## config.mk

```make
export PLATFORM = ihp-sg13g2
export DESIGN_NAME = falafel_output_serializer
export DESIGN_NICKNAME = d
export VERILOG_FILES = /design/src/rtl/falafel_output_serializer.sv
export SDC_FILE = /design/constraint.sdc
export NUM_CORES = 1
export LEC_CHECK = 0
export BUFFER_PORTS_ARGS = -buffer_cell sg13g2_buf_2
export CAP_MARGIN = 0
export CORE_ASPECT_RATIO = 1.1
export CORE_MARGIN = 17
export CORE_UTILIZATION = 27
export DETAILED_ROUTE_END_ITERATION = 12
export PLACE_DENSITY = 0.58
export SLEW_MARGIN = 20
export SYNTH_ARGS = -nofsm -noshare
export SYNTH_HDL_FRONTEND = slang
export SYNTH_SLANG_ARGS = --single-unit
```

## constraint.sdc

```tcl
create_clock -name clk_i -period 1.4 [get_ports clk_i]
set_input_delay 0.28 -clock clk_i [delete_from_list [all_inputs] [get_ports clk_i]]
set_output_delay 0.28 -clock clk_i [all_outputs]
set_load 0.02 [all_outputs]
```

## src/rtl/falafel_output_serializer.sv

```systemverilog
// Drains the alloc-result and free-ack FIFOs and sends each entry as a two-beat
// (header, payload) response. Sources are picked round-robin; sequence number wraps.
module falafel_output_serializer #(
  parameter int unsigned DATA_W = 64,
  parameter int unsigned SEQ_W  = 8
) (
  input  logic              clk_i,
  input  logic              rst_ni,
  input  logic              alloc_fifo_empty_i,
  output logic              alloc_fifo_read_o,
  input  logic [DATA_W-1:0] alloc_fifo_dout_i,
  input  logic              free_fifo_empty_i,
  output logic              free_fifo_read_o,
  input  logic [DATA_W-1:0] free_fifo_dout_i,
  output logic              resp_val_o,
  input  logic              resp_rdy_i,
  output logic [DATA_W-1:0] resp_data_o,
  output logic              busy_o,
  output logic [SEQ_W-1:0]  seq_o
);

  localparam int unsigned TYPE_W    = 3;
  localparam int unsigned SEQ_LSB   = 8;
  localparam logic [TYPE_W-1:0] TYPE_ALLOC = TYPE_W'(1);
  localparam logic [TYPE_W-1:0] TYPE_FREE  = TYPE_W'(2);

  typedef enum logic [1:0] {
    IDLE,
    SEND_HDR,
    SEND_PAYLOAD
  } state_t;

  state_t            state_q, state_d;
  logic [SEQ_W-1:0]  seq_q, seq_d;
  logic              rr_free_q, rr_free_d;   // 1: FREE source preferred on a tie
  logic              src_free_q, src_free_d; // source of the message in flight
  logic [DATA_W-1:0] payload_q, payload_d;
  logic [DATA_W-1:0] header_q, header_d;
  logic              alloc_pop_c, free_pop_c;
  logic              pick_alloc, pick_free;

  function automatic logic [DATA_W-1:0] build_header(input logic [TYPE_W-1:0] typ,
                                                     input logic [SEQ_W-1:0]  seq);
    logic [DATA_W-1:0] h;
    h                   = '0;
    h[TYPE_W-1:0]       = typ;
    h[SEQ_LSB +: SEQ_W] = seq;
    return h;
  endfunction

  // A lone non-empty source wins regardless of the pointer, so neither side can stall the other.
  always_comb begin
    pick_alloc = !alloc_fifo_empty_i && (free_fifo_empty_i || !rr_free_q);
    pick_free  = !free_fifo_empty_i && (alloc_fifo_empty_i || rr_free_q);
  end

  always_ff @(posedge clk_i or negedge rst_ni) begin
    if (!rst_ni) begin
      state_q    <= IDLE;
      seq_q      <= '0;
      rr_free_q  <= 1'b0;
      src_free_q <= 1'b0;
      payload_q  <= '0;
      header_q   <= '0;
    end else begin
      state_q    <= state_d;
      seq_q      <= seq_d;
      rr_free_q  <= rr_free_d;
      src_free_q <= src_free_d;
      payload_q  <= payload_d;
      header_q   <= header_d;
    end
  end

  always_comb begin
    state_d     = state_q;
    seq_d       = seq_q;
    rr_free_d   = rr_free_q;
    src_free_d  = src_free_q;
    payload_d   = payload_q;
    header_d    = header_q;
    alloc_pop_c = 1'b0;
    free_pop_c  = 1'b0;

    case (state_q)
      IDLE: begin
        if (pick_alloc) begin
          alloc_pop_c = 1'b1;
          payload_d   = alloc_fifo_dout_i;
          src_free_d  = 1'b0;
          header_d    = build_header(TYPE_ALLOC, seq_q);
          state_d     = SEND_HDR;
        end else if (pick_free) begin
          free_pop_c  = 1'b1;
          payload_d   = free_fifo_dout_i;
          src_free_d  = 1'b1;
          header_d    = build_header(TYPE_FREE, seq_q);
          state_d     = SEND_HDR;
        end
      end
      SEND_HDR: begin
        if (resp_rdy_i) state_d = SEND_PAYLOAD;
      end
      SEND_PAYLOAD: begin
        if (resp_rdy_i) begin
          seq_d     = seq_q + SEQ_W'(1);
          rr_free_d = !src_free_q;
          state_d   = IDLE;
        end
      end
      default: state_d = IDLE;
    endcase
  end

  // Pops must land in the same IDLE cycle the FIFO is seen non-empty; held off during reset.
  assign alloc_fifo_read_o = alloc_pop_c && rst_ni;
  assign free_fifo_read_o  = free_pop_c && rst_ni;

  assign resp_val_o = (state_q != IDLE);
  assign busy_o     = (state_q != IDLE);
  assign seq_o      = seq_q;

  always_comb begin
    case (state_q)
      SEND_HDR:     resp_data_o = header_q;
      SEND_PAYLOAD: resp_data_o = payload_q;
      default:      resp_data_o = '0;
    endcase
  end

endmodule

```

==> results.tsv <==
stage	metric	value	unit
status	status	finished, violations left	
status	violations	fanout limit, setup timing	
synthesis	avgSynthCellArea	17.0	µm²
clock_tree	htree_levels	4	
critical_path	worst_setup_path_start_kind	flop	
floorplan	die_x	210	µm
critical_path	crit_top_cell	buf_1	
clock_tree	clk_latency	0.30	ns
drt	final_antenna_net_count	0	
placement	dp.final_hpwl	21700	µm
timing	drv_fanout	1	
layout	final_cell_count_no_fill	845	
synthesis	ys_seq_area_share	45.4	%
clock_tree	clockRootBuffer	buf_8	
global_route	globalRoute.totalOverflow	0	
timing	report.final.hold_viol_count	0	
timing	tns	-0.100	ns
timing	worst_pin_slew	0.242	ns
critical_path	cp_slowest_cell	and3_2	
layout	ff_latch_area	4170	µm²
pwr	power_density	991	nW/µm²
layout	final_nets	969	
drt	drt-total-wl	26800	µm
synthesis	synthesis.area	9180	µm²
floorplan	core	33100	µm²
synthesis	synth_warnings	1	
layout	drive_above_1_share	35.0	%
timing	grt_setup_unrepaired	true	
global_route	grt_pass1_vias	5391	
clock_tree	cts.sinks	85	
layout	nFillCells	2098	
timing	maxSlewHeadroom	90.4	%
critical_path	cpPeakStageDelay	0.20	ns
timing	setup_viol	10	
synthesis	synth_area_leaders	dfrbpq_1 45%, nand4_1 15%, o21ai_1 6.5%	
layout	antenna_cells	0	
synthesis	synthCells	541	
layout	final_area	12900	µm²
critical_path	cp_max_fo	4	
clock_tree	cts_buffers	17	
clock_tree	clkTransAtPathRegs	0.03	ns
run	maxCapViolCount	0	
critical_path	critPathRequiredTime	1.12	ns
pwr	max-vdd-ir-drop	23.6	mV
layout	syn2layout_area_growth	40.5	%
clock_tree	tritoncts	done	
placement	port-buffer-count	208	
timing	slew_violations	0	
synthesis	synth_nets	674	
floorplan	rows	50	
timing	min_period_over_period	101	%
pwr	leakage	1370	nW
global_route	grt_antenna_before_repair	0	
timing	final.min_clock_period	1.42	ns
drt	firstDrtPassIters	4	
floorplan	start_util	27.7	%
drt	avgRoutedWirePerCell	31.8	µm
drt	via_per_inst	5.95	
drt	drt_iter0_markers	296	
synthesis	yosysTopAreaCell	dfrbpq_1	
critical_path	cp.arrival	1.14	ns
floorplan	tap_cells	0	
floorplan	num_io_pins	209	
layout	multi_input_area	3740	µm²
timing	setup_ws	-0.0166	ns
timing	fin_skew	0.00304	ns
placement	place_area	11000	µm²
global_route	grt_pass1_wl	40200	µm
synthesis	yosysTopAreaCellShare	45.4	%
floorplan	dieArea	47700	µm²
synthesis	ys_ff_latch	85	
floorplan	die_height	227	µm
drt	vias	5031	
synthesis	ys_types	28	
global_route	grt_usage	7.58	%
clock_tree	cts_buffer_depth	2	
critical_path	path_cells	buf_1, buf_1, nor2_2, and3_2, and2_2, buf_8	
drt	drc	0	
placement	place_congestion	0.585	
critical_path	worstSetupPathType	flop to primary output	
critical_path	worst_setup_path_end_kind	primary output	
hold_path	min_path_type	input port to flop	
placement	placed_cells	803	
global_route	grt_max_degree	17	
timing	fmax	706	MHz
## synth_stat cells
master / number
a21oi_1: 2
a22oi_1: 10
and2_1: 57
and3_1: 2
buf_1: 5
buf_16: 7
buf_2: 29
buf_4: 15
buf_8: 15
dfrbpq_1: 85
inv_1: 17
inv_8: 1
mux2_1: 9
nand2_1: 4
nand2_2: 1
nand2b_1: 3
nand3_1: 64
nand4_1: 130
nor2_1: 2
nor2_2: 1
nor2b_1: 1
nor2b_2: 1
nor3_1: 2
nor4_1: 3
o21ai_1: 66
or2_1: 1
xnor2_1: 4
xor2_1: 4
## flip-flops by register name (all words and copies together) (netlist names)
register and cells:
rr_free_q 1, payload_q 64, state_q 2, header_q 10, seq_o 8
## cell usage in the layout, fill, tap and decap left out, types with 3 or more instances in the layout
cell type and count:
nor4_1 3, dfrbpq_1 84, and2_1 47, buf_4 3, o21ai_1 66, nand4_1 130, nand2_1 4, and2_2 10
buf_2 193, a22oi_1 10, nand3_1 64, inv_1 27, buf_1 88, buf_16 22, xor2_1 4, xnor2_1 4
buf_8 58, mux2_1 9
## cell families after synthesis
group                  count (synthesis)  synth area share (%)
AND/OR/NAND/NOR                      272                  29.5
buffers and inverters                 89                  14.2
flip-flops                            85                  45.4
AO/OA/AOI/OAI                         78                  7.90
multiplexers                           9                  1.78
XOR/XNOR                               8                  1.26
## where the power goes
| part | total [W] | internal (W) | switching, W |
|---|---|---|---|
| sequential | 0.00520 | 0.00479 | 0.000412 |
| combinational | 0.00504 | 0.00256 | 0.00248 |
| clock | 0.00254 | 0.00173 | 0.000806 |
## layer usage
| layer | global-route usage (%) | up-vias | routed length [µm] |
|---|---|---|---|
| Metal5 | 0 | - | 0 |
| Metal4 | 0.0941 | 0 | 378 |
| Metal3 | 11.9 | 77 | 11800 |
| Metal2 | 19.2 | 2283 | 14700 |
| Metal1 | - | 2671 | - |
## timing repair
| action | in CTS | in global routing |
|---|---|---|
| hold endpoints to repair | 0 | 0 |
| pin swaps | 12 | 4 |
| setup endpoints to repair | 61 | 64 |
| setup buffers | 14 | 2 |
| hold buffers | 0 | 0 |
| gates resized for setup | 66 | 42 |
## area by class of cell
class	count	area share (%)
Inverter	18	0.999
Clock buffer	17	5.81
Timing Repair Buffer	347	31.4
Clock inverter	11	0.464
Sequential cell	85	32.3
Multi-Input combinational cell	367	29.0
## worst paths after layout
check / startpoint / end / slack (ns) / cells after the start
max in group asynchronous: rst_ni / payload_q[32] / 0.69 / 3
hold reg to reg: header_q[0] / header_q[0] / 0.29 / 2
min in group asynchronous: rst_ni / payload_q[4] / 0.36 / 2
setup reg to reg: state_q[1] / payload_q[34] / 0.10 / 9
setup / recovery: state_q[1] / free_fifo_read_o / -0.02 / 6
hold / removal: free_fifo_dout_i[59] / payload_q[59] / 0.17 / 3
## critical path, delay by kind of cell, from the launching register on
family	cells	cell delay, ns
simple gates	3	0.43
buf+inv	3	0.22
flops	1	0.18
## stage by stage
step	setup slack (ns)	hold WS, ns	power (W)	utilization (%)
floorplan	0.378	0.266	0.00843	-
global placement	0.0850	0.286	0.00921	33.1
detailed placement	0.0531	0.285	0.00925	33.1
CTS	-0.0804	0.145	0.0125	37.8
global route	-0.0987	0.147	0.0135	39.0
finish	-0.0166	0.174	0.0128	39.0
No activity file was read; power rests on OpenSTA's default activity.
